==> config.mk <==
export PLATFORM = asap7
export DESIGN_NAME = phase_accumulator_flat
export DESIGN_NICKNAME = d
export VERILOG_FILES = /design/src/rtl/phase_accumulator_pkg.sv /design/src/rtl/phase_accumulator_if.sv /design/src/rtl/phase_accumulator_wrap.sv /design/src/rtl/phase_accumulator.sv /design/src/flat_wrapper.sv
export SDC_FILE = /design/constraint.sdc
export NUM_CORES = 1
export LEC_CHECK = 0
export BUFFER_PORTS_ARGS = -buffer_cell BUFx2_ASAP7_75t_R
export CORE_MARGIN = 1
export CORE_UTILIZATION = 30
export CORNER = BC
export CTS_CLUSTER_SIZE = 14
export DETAILED_ROUTE_END_ITERATION = 8
export GPL_ROUTABILITY_DRIVEN = 0
export PLACE_DENSITY_LB_ADDON = 0.15
export SKIP_CTS_REPAIR_TIMING = 1
export SYNTH_ARGS = -nofsm -noshare
export SYNTH_HDL_FRONTEND = slang
export SYNTH_SLANG_ARGS = --single-unit
==> constraint.sdc <==
# times in ps, capacitances in fF
create_clock -name clk -period 450 [get_ports clk]
set_input_delay 22.5 -clock clk [delete_from_list [all_inputs] [get_ports clk]]
set_output_delay 22.5 -clock clk [all_outputs]
set_load 10 [all_outputs]
==> src/rtl/phase_accumulator_pkg.sv <==
// Shared S3.4 fixed-point constants, phase type and FSM state encoding for the
// phase generator and any later phase-rotation stages.
package phase_accumulator_pkg;

    localparam int unsigned TOTAL_WIDTH = 8;
    localparam int unsigned FRAC_WIDTH  = 4;
    localparam int unsigned CNT_W       = 8;

    // round(3.14159 * 2^FRAC_WIDTH) == 50 for S3.4
    localparam int PI_FX     = (314159 * (1 << FRAC_WIDTH) + 50000) / 100000;
    localparam int TWO_PI_FX = 2 * PI_FX;

    typedef logic signed [TOTAL_WIDTH-1:0] phase_t;

    typedef enum logic [1:0] {
        StIdle,
        StRun,
        StDone
    } state_e;

endpackage

==> src/rtl/phase_accumulator_if.sv <==
// Valid/ready sample stream carrying S3.4 phase values to the sine stage.
interface phase_accumulator_if;
    import phase_accumulator_pkg::*;

    phase_t phase_out;
    logic   out_valid;
    logic   out_ready;

    modport master (output phase_out, output out_valid, input out_ready);
    modport slave  (input phase_out, input out_valid, output out_ready);

endinterface

==> src/rtl/phase_accumulator_wrap.sv <==
// Combinational wrapped phase addition: (a + b) folded back into [-PI_FX, PI_FX).
// A single correction is enough when both operands are range-checked upstream.
module phase_accumulator_wrap
    import phase_accumulator_pkg::*;
(
    input  phase_t a,
    input  phase_t b,
    output phase_t sum
);

    localparam int unsigned SW = TOTAL_WIDTH + 2;

    localparam logic signed [SW-1:0] PiW    = SW'(PI_FX);
    localparam logic signed [SW-1:0] TwoPiW = SW'(TWO_PI_FX);

    logic signed [SW-1:0] raw;
    logic signed [SW-1:0] fixed;

    always_comb begin
        raw   = $signed({{2{a[TOTAL_WIDTH-1]}}, a}) + $signed({{2{b[TOTAL_WIDTH-1]}}, b});
        fixed = raw;
        if (raw >= PiW) begin
            fixed = raw - TwoPiW;
        end else if (raw < -PiW) begin
            fixed = raw + TwoPiW;
        end
        sum = phase_t'(fixed);
    end

endmodule

==> src/rtl/phase_accumulator.sv <==
// Burst phase generator: emits num_samples wrapped S3.4 phases init + n*step over a
// valid/ready stream, then pulses done. Out-of-range start requests pulse err.
module phase_accumulator
    import phase_accumulator_pkg::*;
(
    input  logic                    clk,
    input  logic                    rst_n,
    input  logic                    start,
    input  phase_t                  phase_init,
    input  phase_t                  phase_step,
    input  logic [CNT_W-1:0]        num_samples,
    phase_accumulator_if.master     bus,
    output logic                    busy,
    output logic                    done,
    output logic                    err
);

    localparam phase_t PiP = phase_t'(PI_FX);

    state_e           state_q, state_d;
    phase_t           phase_q;
    phase_t           step_q;
    phase_t           phase_nxt;
    logic [CNT_W-1:0] num_q;
    logic [CNT_W-1:0] cnt_q;
    logic             err_q;

    logic inputs_ok;
    logic start_idle;
    logic start_ok;
    logic hs;
    logic last;

    // Step may equal +PI_FX; the starting phase may not.
    assign inputs_ok  = (phase_init >= -PiP) && (phase_init < PiP) &&
                        (phase_step >= -PiP) && (phase_step <= PiP);
    assign start_idle = start && (state_q == StIdle);
    assign start_ok   = start_idle && inputs_ok;
    assign hs         = (state_q == StRun) && bus.out_ready;
    assign last       = (cnt_q == num_q - CNT_W'(1));

    phase_accumulator_wrap u_wrap (
        .a   (phase_q),
        .b   (step_q),
        .sum (phase_nxt)
    );

    always_ff @(posedge clk or negedge rst_n) begin
        if (!rst_n) begin
            state_q <= StIdle;
        end else begin
            state_q <= state_d;
        end
    end

    always_comb begin
        state_d = state_q;
        case (state_q)
            StIdle: begin
                if (start_ok) begin
                    state_d = (num_samples == '0) ? StDone : StRun;
                end
            end
            StRun: begin
                if (hs && last) begin
                    state_d = StDone;
                end
            end
            StDone:  state_d = StIdle;
            default: state_d = StIdle;
        endcase
    end

    always_ff @(posedge clk or negedge rst_n) begin
        if (!rst_n) begin
            phase_q <= '0;
            step_q  <= '0;
            num_q   <= '0;
            cnt_q   <= '0;
            err_q   <= 1'b0;
        end else begin
            err_q <= start_idle && !inputs_ok;
            if (start_ok) begin
                phase_q <= phase_init;
                step_q  <= phase_step;
                num_q   <= num_samples;
                cnt_q   <= '0;
            end else if (hs) begin
                phase_q <= phase_nxt;
                cnt_q   <= cnt_q + CNT_W'(1);
            end
        end
    end

    always_comb begin
        bus.phase_out = phase_q;
        bus.out_valid = (state_q == StRun);
        busy          = (state_q != StIdle);
        done          = (state_q == StDone);
        err           = err_q;
    end

endmodule

==> src/flat_wrapper.sv <==
// flat-port wrapper written by rule: the top's interface ports become plain ports
module phase_accumulator_flat import phase_accumulator_pkg::*;
  (clk, rst_n, start, phase_init, phase_step, num_samples, busy, done, err, bus_phase_out, bus_out_valid, bus_out_ready);
  phase_accumulator_if bus_i ();
  input  logic clk;
  input  logic rst_n;
  input  logic start;
  input  phase_t phase_init;
  input  phase_t phase_step;
  input  logic [CNT_W-1:0] num_samples;
  output logic busy;
  output logic done;
  output logic err;
  output wire logic [$bits(bus_i.phase_out)-1:0] bus_phase_out;
  output wire logic [$bits(bus_i.out_valid)-1:0] bus_out_valid;
  input wire logic [$bits(bus_i.out_ready)-1:0] bus_out_ready;
  assign bus_phase_out = bus_i.phase_out;
  assign bus_out_valid = bus_i.out_valid;
  assign bus_i.out_ready = bus_out_ready;
  phase_accumulator u_core (.clk(clk), .rst_n(rst_n), .start(start), .phase_init(phase_init), .phase_step(phase_step), .num_samples(num_samples), .bus(bus_i), .busy(busy), .done(done), .err(err));
endmodule
==> asap7_excerpts/config.mk <==
# Excerpt of asap7/config.mk
# The design's config.mk overrides what is set with ?=.
export DONT_USE_CELLS          = *x1p*_ASAP7* *xp*_ASAP7*
export DONT_USE_CELLS          += SDF* ICG*
export IO_PLACER_H             ?= M4
export IO_PLACER_V             ?= M5
export MIN_ROUTING_LAYER       ?= M2
export MIN_CLK_ROUTING_LAYER   ?= M4
export MAX_ROUTING_LAYER       ?= M7
==> asap7_excerpts/tech.lef <==
# Excerpt of asap7/lef/asap7_tech_1x_201209.lef
LAYER M1
  TYPE ROUTING ;
  DIRECTION VERTICAL ;
  PITCH 0.036 ;
  WIDTH 0.018 ;
END M1
LAYER M2
  TYPE ROUTING ;
  DIRECTION HORIZONTAL ;
  WIDTH 0.018 ;
  PITCH 0.045 0.036 ;
END M2
LAYER M3
  TYPE ROUTING ;
  DIRECTION VERTICAL ;
  PITCH 0.036 ;
  WIDTH 0.018 ;
END M3
LAYER M4
  TYPE ROUTING ;
  DIRECTION HORIZONTAL ;
  PITCH 0.048 ;
  WIDTH 0.024 ;
END M4
LAYER M5
  TYPE ROUTING ;
  DIRECTION VERTICAL ;
  PITCH 0.048 ;
  WIDTH 0.024 ;
END M5
LAYER M6
  TYPE ROUTING ;
  DIRECTION HORIZONTAL ;
  PITCH 0.064 ;
  WIDTH 0.032 ;
END M6
LAYER M7
  TYPE ROUTING ;
  DIRECTION VERTICAL ;
  PITCH 0.064 ;
  WIDTH 0.032 ;
  TYPE ROUTING ;
  DIRECTION VERTICAL ;
END M7
# Excerpt of asap7/lef/asap7sc7p5t_28_R_1x_220121a.lef
SITE asap7sc7p5t
  CLASS CORE ;
  SIZE 0.054 BY 0.270 ;
END asap7sc7p5t
==> asap7_excerpts/setRC.tcl <==
# Excerpt of asap7/setRC.tcl
# kohm/um and fF/um, for estimates until the routed wires are extracted.
set_layer_rc -layer M2 -resistance 4.62311E-02 -capacitance 1.84542E-01
set_layer_rc -layer M3 -resistance 3.63251E-02 -capacitance 1.53955E-01
set_layer_rc -layer M4 -resistance 2.03083E-02 -capacitance 1.89434E-01
set_layer_rc -layer M5 -resistance 1.93005E-02 -capacitance 1.71593E-01
set_layer_rc -layer M6 -resistance 1.18619E-02 -capacitance 1.76146E-01
set_layer_rc -layer M7 -resistance 1.25311E-02 -capacitance 1.47030E-01
set_wire_rc -signal -resistance 3.23151E-02 -capacitance 1.73323E-01
set_wire_rc -clock -resistance 5.13971E-02 -capacitance 1.44549E-01
==> asap7_excerpts/cells.lib <==
/* Parts of the Liberty data used for synthesis and timing (excerpt, values as in the source).
   Cells: for some kinds of gate, the type with the most total area after synthesis (run 1). It also
   covers part of the worst setup path after synthesis (run 1). Delay tables are given for some arcs
   of that path. Where several tables fit an arc's edges, the slowest sets its delay; tables that
   set no delay on this path are left out. Further tables are examples, with their first few index
   points only. Units and nominal conditions, the same in each file, are given once. Other cells,
   attributes and tables are omitted. */
/* asap7/lib/NLDM/asap7sc7p5t_AO_RVT_FF_nldm_211120.lib.gz */
library (asap7sc7p5t_AO_RVT_FF_nldm_211120) {
  delay_model : table_lookup;
  capacitive_load_unit (1,ff);
  leakage_power_unit : "1pW";
  time_unit : "1ps";
  voltage_unit : "1V";
  input_threshold_pct_fall : 50;
  input_threshold_pct_rise : 50;
  nom_temperature : 0;
  nom_voltage : 0.77;
  output_threshold_pct_fall : 50;
  output_threshold_pct_rise : 50;
  slew_lower_threshold_pct_fall : 10;
  slew_lower_threshold_pct_rise : 10;
  slew_upper_threshold_pct_fall : 90;
  slew_upper_threshold_pct_rise : 90;
  operating_conditions (PVT_0P77V_0C) {
    process : 1;
    temperature : 0;
    voltage : 0.77;
  }
  lu_table_template (delay_template_7x7_x1) {
    variable_1 : input_net_transition;
    variable_2 : total_output_net_capacitance;
  }
  cell (AO21x1_ASAP7_75t_R) {
    area : 0.08748;
    leakage_power () {
      value : 82.0151;
    }
    pin (Y) {
      direction : output;
      function : "(A1 * A2) + (B)";
    }
    pin (A1) {
      direction : input;
      capacitance : 0.620008;
      rise_capacitance : 0.620008;
      fall_capacitance : 0.611597;
    }
    pin (A2) {
      direction : input;
      capacitance : 0.634173;
      rise_capacitance : 0.634173;
      fall_capacitance : 0.634001;
    }
    pin (B) {
      direction : input;
      capacitance : 0.634463;
      rise_capacitance : 0.626818;
      fall_capacitance : 0.634463;
    }
  }
  cell (AO222x2_ASAP7_75t_R) {
    area : 0.17496;
    pin (Y) {
      direction : output;
      function : "(A1 * A2) + (B1 * B2) + (C1 * C2)";
      timing () {
        related_pin : "C2";
        timing_sense : positive_unate;
        timing_type : combinational;
        when : "(A1 * !A2 * B1 * !B2 * C1)";
        cell_fall (delay_template_7x7_x1) {
          index_1 ("5, 10, 20, 40, 80, 160, 320");
          index_2 ("1.44, 2.88, 5.76, 11.52, 23.04, 46.08, 92.16");
          values ( \
            "29.0092, 32.1566, 37.1318, 45.2926, 59.6866, 86.9059, 140.557", \
            "30.2779, 33.4223, 38.4038, 46.5584, 60.9748, 88.1898, 141.841", \
            "32.9546, 36.1021, 41.0944, 49.2824, 63.687, 90.9085, 144.559", \
            "39.0066, 42.1605, 47.1177, 55.2674, 69.6884, 96.9037, 150.564", \
            "48.7795, 52.0101, 57.0509, 65.3513, 79.8479, 107.03, 160.65", \
            "62.9743, 66.4367, 71.716, 80.1436, 94.7447, 121.923, 175.676", \
            "83.0914, 86.9813, 92.9384, 101.735, 116.487, 143.812, 197.578" \
          );
        }
      }
    }
    pin (A1) {
      direction : input;
      capacitance : 0.612009;
      rise_capacitance : 0.604263;
      fall_capacitance : 0.612009;
    }
    pin (A2) {
      direction : input;
      capacitance : 0.577875;
      rise_capacitance : 0.577875;
      fall_capacitance : 0.577731;
    }
    pin (B1) {
      direction : input;
      capacitance : 0.608173;
      rise_capacitance : 0.601094;
      fall_capacitance : 0.608173;
    }
    pin (B2) {
      direction : input;
      capacitance : 0.561761;
      rise_capacitance : 0.561761;
      fall_capacitance : 0.56087;
    }
    pin (C1) {
      direction : input;
      capacitance : 0.652363;
      rise_capacitance : 0.652363;
      fall_capacitance : 0.652259;
    }
    pin (C2) {
      direction : input;
      capacitance : 0.609353;
      rise_capacitance : 0.609353;
      fall_capacitance : 0.602179;
    }
  }
}
/* asap7/lib/NLDM/asap7sc7p5t_OA_RVT_FF_nldm_211120.lib.gz */
library (asap7sc7p5t_OA_RVT_FF_nldm_211120) {
  cell (OA21x2_ASAP7_75t_R) {
    area : 0.10206;
    leakage_power () {
      value : 118.393;
    }
    pin (Y) {
      direction : output;
      function : "(A1 * B) + (A2 * B)";
    }
    pin (A1) {
      direction : input;
      capacitance : 0.618357;
      rise_capacitance : 0.61012;
      fall_capacitance : 0.618357;
    }
    pin (A2) {
      direction : input;
      capacitance : 0.64849;
      rise_capacitance : 0.64849;
      fall_capacitance : 0.648421;
    }
    pin (B) {
      direction : input;
      capacitance : 0.636321;
      rise_capacitance : 0.636321;
      fall_capacitance : 0.629252;
    }
  }
}
/* asap7/lib/NLDM/asap7sc7p5t_SIMPLE_RVT_FF_nldm_211120.lib.gz */
library (asap7sc7p5t_SIMPLE_RVT_FF_nldm_250407) {
  lu_table_template (delay_template_7x7) {
    variable_1 : input_net_transition;
    variable_2 : total_output_net_capacitance;
  }
  power_lut_template (power_template_7x7) {
    variable_1 : input_transition_time;
    variable_2 : total_output_net_capacitance;
  }
  cell (AND3x1_ASAP7_75t_R) {
    area : 0.08748;
    cell_leakage_power : 64.4823;
    leakage_power () {
      value : 64.4823;
    }
    pin (Y) {
      direction : output;
      function : "(A * B * C)";
    }
    pin (A) {
      direction : input;
      capacitance : 0.653322;
      rise_capacitance : 0.652422;
      fall_capacitance : 0.653322;
    }
    pin (B) {
      direction : input;
      capacitance : 0.612447;
      rise_capacitance : 0.612447;
      fall_capacitance : 0.601276;
    }
    pin (C) {
      direction : input;
      capacitance : 0.645417;
      rise_capacitance : 0.645417;
      fall_capacitance : 0.633478;
    }
  }
  cell (FAx1_ASAP7_75t_R) {
    area : 0.20412;
    pin (CON) {
      direction : output;
      function : "(!A * !B) + (!A * !CI) + (!B * !CI)";
    }
    pin (SN) {
      direction : output;
      function : "(A * B * !CI) + (A * !B * CI) + (!A * B * CI) + (!A * !B * !CI)";
      timing () {
        related_pin : "CON";
        timing_sense : negative_unate;
        timing_type : combinational_fall;
        when : "(A * B * !CI)";
        cell_fall (delay_template_7x7) {
          index_1 ("5, 10, 20, 40, 80, 160, 320");
          index_2 ("0.72, 1.44, 2.88, 5.76, 11.52, 23.04, 46.08");
          values ( \
            "7.15194, 9.48993, 14.0492, 23.0792, 41.0455, 76.9459, 148.735", \
            "8.70379, 11.0591, 15.6481, 24.691, 42.6825, 78.641, 150.401", \
            "10.9948, 13.9784, 18.8342, 27.9217, 45.9407, 81.909, 153.672", \
            "13.8285, 17.8343, 24.2401, 34.3816, 52.4539, 88.3954, 160.232", \
            "17.2182, 22.5335, 31.1232, 44.5893, 65.3944, 101.455, 173.248", \
            "21.0474, 28.0809, 39.5553, 57.6479, 85.2604, 127.301, 199.539", \
            "24.6668, 33.987, 49.1395, 73.3389, 110.231, 166.331, 251.124" \
          );
        }
      }
    }
    pin (A) {
      direction : input;
      capacitance : 2.04328;
      rise_capacitance : 2.04328;
      fall_capacitance : 2.0414;
    }
    pin (B) {
      direction : input;
      capacitance : 2.24198;
      rise_capacitance : 2.23871;
      fall_capacitance : 2.24198;
    }
    pin (CI) {
      direction : input;
      capacitance : 1.65129;
      rise_capacitance : 1.64904;
      fall_capacitance : 1.65129;
    }
  }
  cell (NAND2x1_ASAP7_75t_R) {
    area : 0.08748;
    cell_leakage_power : 73.0228;
    leakage_power () {
      value : 73.0228;
    }
    pin (Y) {
      direction : output;
      function : "(!A) + (!B)";
      internal_power () {
        related_pin : "B";
        rise_power (power_template_7x7) {
          index_1 ("5, 10");
          index_2 ("0.72, 1.44");
          values ( \
            "0.258992, 0.283162", \
            "0.236216, 0.257186" \
          );
        }
      }
    }
    pin (A) {
      direction : input;
      capacitance : 1.07898;
      rise_capacitance : 1.07898;
      fall_capacitance : 1.04531;
    }
    pin (B) {
      direction : input;
      capacitance : 1.08055;
      rise_capacitance : 1.07894;
      fall_capacitance : 1.08055;
    }
  }
}
/* asap7/lib/NLDM/asap7sc7p5t_SEQ_RVT_FF_nldm_220123.lib */
library (asap7sc7p5t_SEQ_RVT_FF_nldm_220123) {
  power_lut_template (passive_power_template_7x1) {
    variable_1 : input_transition_time;
  }
  cell (DFFASRHQNx1_ASAP7_75t_R) {
    area : 0.37908;
    leakage_power () {
      value : 190.671;
    }
    pin (QN) {
      direction : output;
      function : "IQN";
    }
    pin (CLK) {
      direction : input;
      capacitance : 0.503152;
      rise_capacitance : 0.503152;
      fall_capacitance : 0.502958;
      internal_power () {
        when : "(!D * !RESETN * !SETN * !QN)";
        rise_power (passive_power_template_7x1) {
          index_1 ("5, 10");
          values ( \
            "0.3345, 0.32966" \
          );
        }
      }
    }
    pin (D) {
      direction : input;
      capacitance : 0.623429;
      rise_capacitance : 0.623429;
      fall_capacitance : 0.620511;
    }
    pin (RESETN) {
      direction : input;
      capacitance : 0.802909;
      rise_capacitance : 0.802909;
      fall_capacitance : 0.800303;
    }
    pin (SETN) {
      direction : input;
      capacitance : 1.16446;
      rise_capacitance : 1.16211;
      fall_capacitance : 1.16446;
    }
    ff (IQN,IQNN) {
      clear : "!SETN";
      clocked_on : "CLK";
      next_state : "!D";
      preset : "!RESETN";
    }
  }
}
The excerpt's cells in the synthesized netlist (run 1)
Instances and area: DFFASRHQNx1 (count 35, total area 13.268 um2); NAND2x1 (count 30, total area 2.624 um2); AND3x1 (count 22, total area 1.925 um2); OA21x2 (count 18, total area 1.837 um2); AO21x1 (count 17, total area 1.487 um2); FAx1 (count 2, total area 0.408 um2); AO222x2 (count 1, total area 0.175 um2); types not in the excerpt (35) (count 164, total area 18.021 um2); all cells (count 289, total area 39.745 um2).

Worst setup path after synthesis (run 1), arc by arc
Ideal clock, no wire load.

Path kind: register to register. Clock arrival at the launching flip-flop: 0.0 ps.

Arc by arc: DFFASRHQNx1 (pins CLK -> QN, edge in and out rise -> fall, slew at the input 0.0 ps, load capacitance 5.02 fF, arc delay 52.4 ps, arrival at the output 52.4 ps); AO222x2 (pins C2 -> Y, edge in and out fall -> fall, slew at the input 37.0 ps, load capacitance 1.16 fF, arc delay 37.5 ps, arrival at the output 89.8 ps); OA31x2 (pins A3 -> Y, edge in and out fall -> fall, slew at the input 10.7 ps, load capacitance 1.18 fF, arc delay 17.6 ps, arrival at the output 107.4 ps); AND2x2 (pins B -> Y, edge in and out fall -> fall, slew at the input 9.0 ps, load capacitance 1.08 fF, arc delay 14.7 ps, arrival at the output 122.1 ps); MAJx2 (pins C -> Y, edge in and out fall -> fall, slew at the input 6.4 ps, load capacitance 1.08 fF, arc delay 19.2 ps, arrival at the output 141.3 ps); MAJx2 (pins C -> Y, edge in and out fall -> fall, slew at the input 8.6 ps, load capacitance 1.65 fF, arc delay 20.8 ps, arrival at the output 162.1 ps); FAx1 (pins CI -> CON, edge in and out fall -> rise, slew at the input 9.7 ps, load capacitance 3.46 fF, arc delay 29.4 ps, arrival at the output 191.5 ps); FAx1 (pins CON -> SN, edge in and out rise -> fall, slew at the input 60.4 ps, load capacitance 3.03 fF, arc delay 28.4 ps, arrival at the output 219.9 ps); INVx1 (pins A -> Y, edge in and out fall -> rise, slew at the input 57.3 ps, load capacitance 4.34 fF, arc delay 30.0 ps, arrival at the output 249.9 ps); NAND3x1 (pins A -> Y, edge in and out rise -> fall, slew at the input 38.3 ps, load capacitance 0.51 fF, arc delay 8.2 ps, arrival at the output 258.1 ps); AO32x2 (pins A3 -> Y, edge in and out fall -> fall, slew at the input 12.4 ps, load capacitance 4.40 fF, arc delay 33.9 ps, arrival at the output 292.0 ps); AO32x1 (pins B1 -> Y, edge in and out fall -> fall, slew at the input 17.9 ps, load capacitance 1.82 fF, arc delay 27.7 ps, arrival at the output 319.8 ps); NAND3x1 (pins C -> Y, edge in and out fall -> rise, slew at the input 14.1 ps, load capacitance 0.45 fF, arc delay 13.1 ps, arrival at the output 332.9 ps); OA211x2 (pins C -> Y, edge in and out rise -> rise, slew at the input 14.0 ps, load capacitance 0.62 fF, arc delay 19.9 ps, arrival at the output 352.8 ps).

Arrival time: 352.8 ps. Data required time: 435.2 ps. Setup slack: 82.5 ps.

==> reports/metrics.cfg, run 1 <==
[synth]
synth_top_area_share_pct = 33.38
synth_cells = 289
ys_seq_area_share_pct = 33.38
synthFlopType = DFFASRHQNx1
avgSynthCellArea_um2 = 0.1375
synthTopCellsByArea = DFFASRHQNx1, NAND2x1, AND3x1
async_reset_ff_share_pct = 100.0
syn_area_um2 = 39.75
synth_cell_type_count = 42
yosys_warnings = 1
yosys.area.top_type = DFFASRHQNx1
ys_seq_elements = 35

[sta]
slew_headroom_pct = 55.90
max_freq_mhz = 2513
slew_viol_final = 0
clock_skew_ps = 2.277
holdWs_ps = -0.9468
worst_pin_slew_ps = 141.1
hold_violations = 2
setup_tns_ps = 0
rsz0062_at_grt = no
post-route-period-util_pct = 88.43
setup_viol = 0
finalCriticalPeriod_ps = 397.9

[clock_network]
cts.path.max_buffers = 2
clk_latency_ps = 43
cts_tree = done
cts.clk_slew.worst_paths_ps = 19
cts.sinks = 35
cts-htree-levels = 2
cts_made_buffers = 5
root_buffer = BUFx4

[floorplan]
die_y_um = 13.51
io_pins = 40
core_um2 = 129.8
die_w_um = 13.51
start_util_pct = 30.62
rows = 42
die-area_um2 = 182.5

[critical_path]
slowest_delay_ps = 66
cpMaxStageDelayCell = DFFASRHQNx1
worst_ep_required_time_ps = 480
path_class = flop to flop
rrSetupSlack_ps = 52
r2r_cells = 12
r2r-end = u_core.bus.phase_out[5]$_DFFE_PN0P_
end_kind = flop
critPathMaxFanout = 9
startpoint_type = flop
cp.arrival_ps = 428
cp_cell_sequence = AO222x2 -> OA31x2 -> AND2x2 -> MAJx2 -> MAJx2 -> FAx1 -> INVx1 -> NAND3x1 -> AO32x2 -> AO32x1 -> NAND3x1 -> OA211x2
worstReg2RegStart = u_core.step_q[3]$_DFFE_PN0P_

[power]
power_density_nw_per_um2 = 27130
worst_ir_drop_vdd_uv = 4873
leakagePower_nw = 26.20

[final_layout]
nNetsFinal = 401
multi_input_area_um2 = 24.03
fill_cells = 668
syn_to_final_growth_pct = 19.00
drive_gt1_share_pct = 38.44
regArea_um2 = 13.27
diodes = 0

[route]
wirelength_um = 859
num_vias = 2891
antenna_left = 0
drt_iter0_markers = 34
wl_per_cell_um = 1.884
via_per_inst = 6.340
dr.pass1.iters = 4
route.detailed.drc = 0

[global_route]
grt-ovfl-total = 0
grt_use_total_pct = 5.895
grt_pass1_wl_um = 1339
grt_max_degree = 36
grt_pass1_vias = 2762

[placement]
dpl.hpwl_um = 661.5
port_buffers = 39

[run]
cap_violations = 0

[outcome]
failed_checks = negative hold slack
outcome = finished, violations left

[min_path]
min_path_type = input pin to asynchronous set/reset pin

==> worst max-delay path by stage <==
stage | startpoint | to | slack, ps | cells after the start
2_1_floorplan | u_core.bus.phase_out[4]$_DFFE_PN0P_ | u_core.bus.phase_out[5]$_DFFE_PN0P_ | 82 | 12
3_3_place_gp | u_core.step_q[3]$_DFFE_PN0P_ | u_core.bus.phase_out[5]$_DFFE_PN0P_ | 61 | 12
3_5_place_dp | u_core.step_q[3]$_DFFE_PN0P_ | u_core.bus.phase_out[5]$_DFFE_PN0P_ | 54 | 12
4_1_cts | u_core.step_q[3]$_DFFE_PN0P_ | u_core.bus.phase_out[5]$_DFFE_PN0P_ | 52 | 12
5_1_grt | u_core.step_q[3]$_DFFE_PN0P_ | u_core.bus.phase_out[5]$_DFFE_PN0P_ | 39 | 12
6_report | u_core.step_q[3]$_DFFE_PN0P_ | u_core.bus.phase_out[5]$_DFFE_PN0P_ | 52 | 12
==> critical path, delay by kind of cell (launching register included) <==
kind	cells	cell delay (ps)
buffers and inverters	1	34
adders and majority gates	3	103
DFF	1	66
AOI/OAI and AO/OA	5	142
and+or+nand+nor	3	38
==> routing by layer <==
metal	up-vias	wire length, µm	global-route usage (%)
M1	1134	-	-
M2	1640	323	11.90
M3	83	467	13.23
M4	34	38	1.788
M5	0	30	1.524
M6	0	0	0
M7	-	0	0
==> stage by stage <==
stage          std cells  cell area [µm²]  total power [mW]  util, %  setup slack, ps
2_1_floorplan        323            41.23             1.117        -            82.47
4_1_cts              443            46.35             1.287    35.70            51.94
3_3_place_gp         435            45.48             1.200    35.03            60.52
5_1_grt              456            47.30             1.332    36.43            39.46
6_report             456            47.30             1.283    36.43            52.08
3_5_place_dp         435            45.48             1.199    35.03            54.47
==> kinds of logic after synthesis <==
| logic type | share of synthesized area [%] |
|---|---|
| xor+xnor | 7.410 |
| compound gates | 24.80 |
| flops | 33.38 |
| buf+inv | 6.053 |
| other cells | 0.1101 |
| simple gates | 25.90 |
| fa+ha+maj | 2.348 |
==> placed cells by master, fill, tap and decap left out, types with 4 or more instances in the layout <==
master and n:
BUFx2 52, DFFASRHQNx1 35, TIEHIx1 35, NAND2x1 30, INVx1 27, AND3x1 22, OA21x2 18, AO21x1 17
AND2x2 14, OR3x1 11, NOR2x1 8, OR2x2 8, XNOR2x2 8, OA211x2 7, OAI21x1 7, AOI211x1 6
XOR2x2 6, NAND3x1 5, AO32x1 5, BUFx4 5, OA22x2 4, MAJx2 4, OR4x1 4, XNOR2x1 4
==> synthesized netlist by cell type (4+ instances only) <==
| master | count |
|---|---|
| AOI211x1 | 6 |
| DFFASRHQNx1 | 35 |
| BUFx2 | 8 |
| OR4x1 | 4 |
| NAND2x1 | 30 |
| XNOR2x2 | 8 |
| AND3x1 | 22 |
| OR3x1 | 11 |
| AO32x1 | 5 |
| INVx1 | 27 |
| NOR2x1 | 8 |
| OA21x2 | 18 |
| OR2x2 | 8 |
| MAJx2 | 4 |
| OAI21x1 | 7 |
| XOR2x2 | 6 |
| AO21x1 | 17 |
| OA22x2 | 4 |
| NAND3x1 | 5 |
| OA211x2 | 7 |
| AND2x2 | 14 |
| XNOR2x1 | 4 |
==> flip-flops by register name, indices dropped and copies added (netlist names) <==
signal,count
u_core.bus.phase_out,8
u_core.step_q,8
u_core.err,1
u_core.num_q,8
u_core.state_q,2
u_core.cnt_q,8
==> cell type report <==
class                      instances  share of cell area [%]
multi-input combinational        213                   50.80
sequential                        35                   28.05
timing repair buffer              54                   8.385
tap                               84                   5.179
tie                               35                   3.237
inverter                          27                   2.497
clock buffer                       6                   1.449
clock inverter                     2                  0.4007
==> power breakdown <==
| group | total, mW | internal, mW | switching [mW] | leakage, nW |
|---|---|---|---|---|
| Sequential | 0.289 | 0.203 | 0.0859 | 4.23 |
| Clock | 0.0881 | 0.0399 | 0.0483 | 0.680 |
| Combinational | 0.906 | 0.438 | 0.468 | 21.3 |
| Total | 1.28 | 0.680 | 0.603 | 26.2 |
Power figures use the tool's default switching activity.
==> run 2, diff against run 1 <==
--- a/config.mk
+++ b/config.mk
@@ -12,6 +12,7 @@
 export CTS_CLUSTER_SIZE = 14
 export DETAILED_ROUTE_END_ITERATION = 8
 export GPL_ROUTABILITY_DRIVEN = 0
+export GPL_TIMING_DRIVEN = 0
 export PLACE_DENSITY_LB_ADDON = 0.15
 export SKIP_CTS_REPAIR_TIMING = 1
 export SYNTH_ARGS = -nofsm -noshare
==> reports/metrics.cfg, run 2 (synthesis gave the netlist of run 1 again) <==
[clock_network]
cts_made_buffers = 5  ; unchanged
cts.sinks = 35  ; unchanged
cts-htree-levels = 2  ; unchanged
cts.path.max_buffers = 2  ; unchanged
clk_latency_ps = 42  ; about the same
cts.clk_slew.worst_paths_ps = 18  ; about the same
cts_tree = done
root_buffer = BUFx4

[route]
wirelength_um = 873  ; +1.6%
dr_wl_m4_um = 41  ; +7.9%
drt_iter0_markers = 46  ; +35%
num_vias = 2915  ; +0.83%
antenna_left = 0  ; unchanged
wl_m3_um = 468  ; +0.21%
m2Wirelength_um = 334  ; +3.4%
wl_per_cell_um = 1.869  ; -0.76%
route.detailed.drc = 0  ; unchanged
dr.pass1.iters = 3  ; -1
via_per_inst = 6.242  ; -1.5%

[placement]
port_buffers = 39  ; unchanged
place_ws_ps = 51.92  ; -2.546 ps
dpl.hpwl_um = 683.1  ; +3.3%

[critical_path]
worst_ep_required_time_ps = 481  ; about the same
startpoint_type = flop
cpMaxStageDelayCell = FAx1
slowest_delay_ps = 66  ; about the same
path_class = flop to flop
critPathMaxFanout = 7  ; -2
cp.arrival_ps = 431  ; +3 ps
cp_cell_sequence = AO222x2 -> OA31x2 -> AND2x2 -> MAJx2 -> MAJx2 -> FAx1 -> INVx1 -> NAND3x1 -> AO32x2 -> AO32x1 -> NAND3x1 -> OA211x2
end_kind = flop

[sta]
post-route-period-util_pct = 88.95  ; +0.52 points
rsz0062_at_grt = no
slew_viol_final = 0  ; unchanged
hold_violations = 7  ; +5
worst_slack_ps = 49.74  ; -2.334 ps
setup_tns_ps = 0  ; unchanged
worst_pin_slew_ps = 132.3  ; -8.842 ps
finalCriticalPeriod_ps = 400.3  ; +2.334 ps
clock_skew_ps = 2.539  ; +0.2618 ps
holdWs_ps = -2.298  ; -1.351 ps
slew_headroom_pct = 58.66  ; +2.8 points
max_freq_mhz = 2498  ; -0.58%
setup_viol = 0  ; unchanged

[floorplan]
die-area_um2 = 182.5  ; unchanged
die_w_um = 13.51  ; unchanged
core_um2 = 129.8  ; unchanged
die_y_um = 13.51  ; unchanged
io_pins = 40  ; unchanged
start_util_pct = 30.62  ; unchanged
rows = 42  ; unchanged

[global_route]
grt-ovfl-total = 0  ; unchanged
grt_pass1_vias = 2731  ; -1.1%
grt_max_degree = 36  ; unchanged
grt_pass1_wl_um = 1341  ; +0.15%
grt_use_total_pct = 5.907  ; +0.012 points

[final_layout]
drive_gt1_share_pct = 40.21  ; +1.8 points
layout_common_cells = BUFx2, DFFASRHQNx1, TIEHIx1
syn_to_final_growth_pct = 21.61
diodes = 0  ; unchanged
layout_commonest_cell = BUFx2
nNetsFinal = 412  ; +2.7%

[power]
power_density_nw_per_um2 = 26990  ; -0.52%
worst_ir_drop_vdd_uv = 5837  ; +20%
leakagePower_nw = 27.20  ; +3.8%

[run]
cap_violations = 0  ; unchanged

[outcome]
outcome = finished, violations left
failed_checks = negative hold slack

[min_path]
min_path_type = input pin to asynchronous set/reset pin

-- run 2: critical path: cells and delay by family, from the launching register on --
kind | cells | cell delay, ps
buf+inv | 1 | 35
fa+ha+maj | 3 | 108
simple gates | 3 | 38
flops | 1 | 61
compound gates | 5 | 144
-- run 2: path summary, 6_finish.rpt --
check | from | cells after the start | slack [ps] | endpoint
setup / recovery | u_core.bus.phase_out[4]$_DFFE_PN0P_ | 12 | 50 | u_core.bus.phase_out[5]$_DFFE_PN0P_
hold / removal | rst_n | 1 | -2 | u_core.bus.phase_out[7]$_DFFE_PN0P_
max in group asynchronous | rst_n | 1 | 423 | u_core.num_q[1]$_DFFE_PN0P_
setup reg to reg | u_core.bus.phase_out[4]$_DFFE_PN0P_ | 12 | 50 | u_core.bus.phase_out[5]$_DFFE_PN0P_
hold reg to reg | u_core.step_q[7]$_DFFE_PN0P_ | 1 | 38 | u_core.step_q[7]$_DFFE_PN0P_
min in group clk | phase_step[7] | 3 | 3 | u_core.step_q[7]$_DFFE_PN0P_
-- run 2: metal layers --
| layer | vias to the layer above | track usage, % |
|---|---|---|
| M7 | - | 0 |
| M6 | 0 | 0 |
| M5 | 2 | 1.477 |
| M4 | 33 | 1.501 |
| M3 | 105 | 13.12 |
| M2 | 1620 | 12.41 |
| M1 | 1155 | - |
-- run 2: report_power, final --
group / switching (mW) / leakage (nW) / internal (mW)
logic: 0.496 / 22.3 / 0.455
registers: 0.0666 / 4.23 / 0.203
clock network: 0.0453 / 0.663 / 0.0396
-- run 2: through the flow --
stage | area, µm² | utilization [%] | hold slack (ps) | power (mW) | cells
after floorplan | 41.23 | - | 5.597 | 1.117 | 323
after global placement | 46.52 | 35.84 | 38.70 | 1.220 | 446
after detailed placement | 46.52 | 35.84 | 38.49 | 1.221 | 446
after CTS | 47.39 | 36.50 | -8.652 | 1.307 | 454
after global routing | 48.33 | 37.23 | 1.080 | 1.354 | 467
final | 48.33 | 37.23 | -2.298 | 1.304 | 467
-- run 2: area by class of cell --
cell class | count | area (µm²)
Multi-Input combinational cell | 213 | 24.03
Tie cell | 35 | 1.531
Inverter | 27 | 1.181
Clock buffer | 6 | 0.6853
Timing Repair Buffer | 52 | 3.791
Fill cell | 658 | 81.49
Buffer | 13 | 1.225
Sequential cell | 35 | 13.27
Tap cell | 84 | 2.449
Clock inverter | 2 | 0.1750
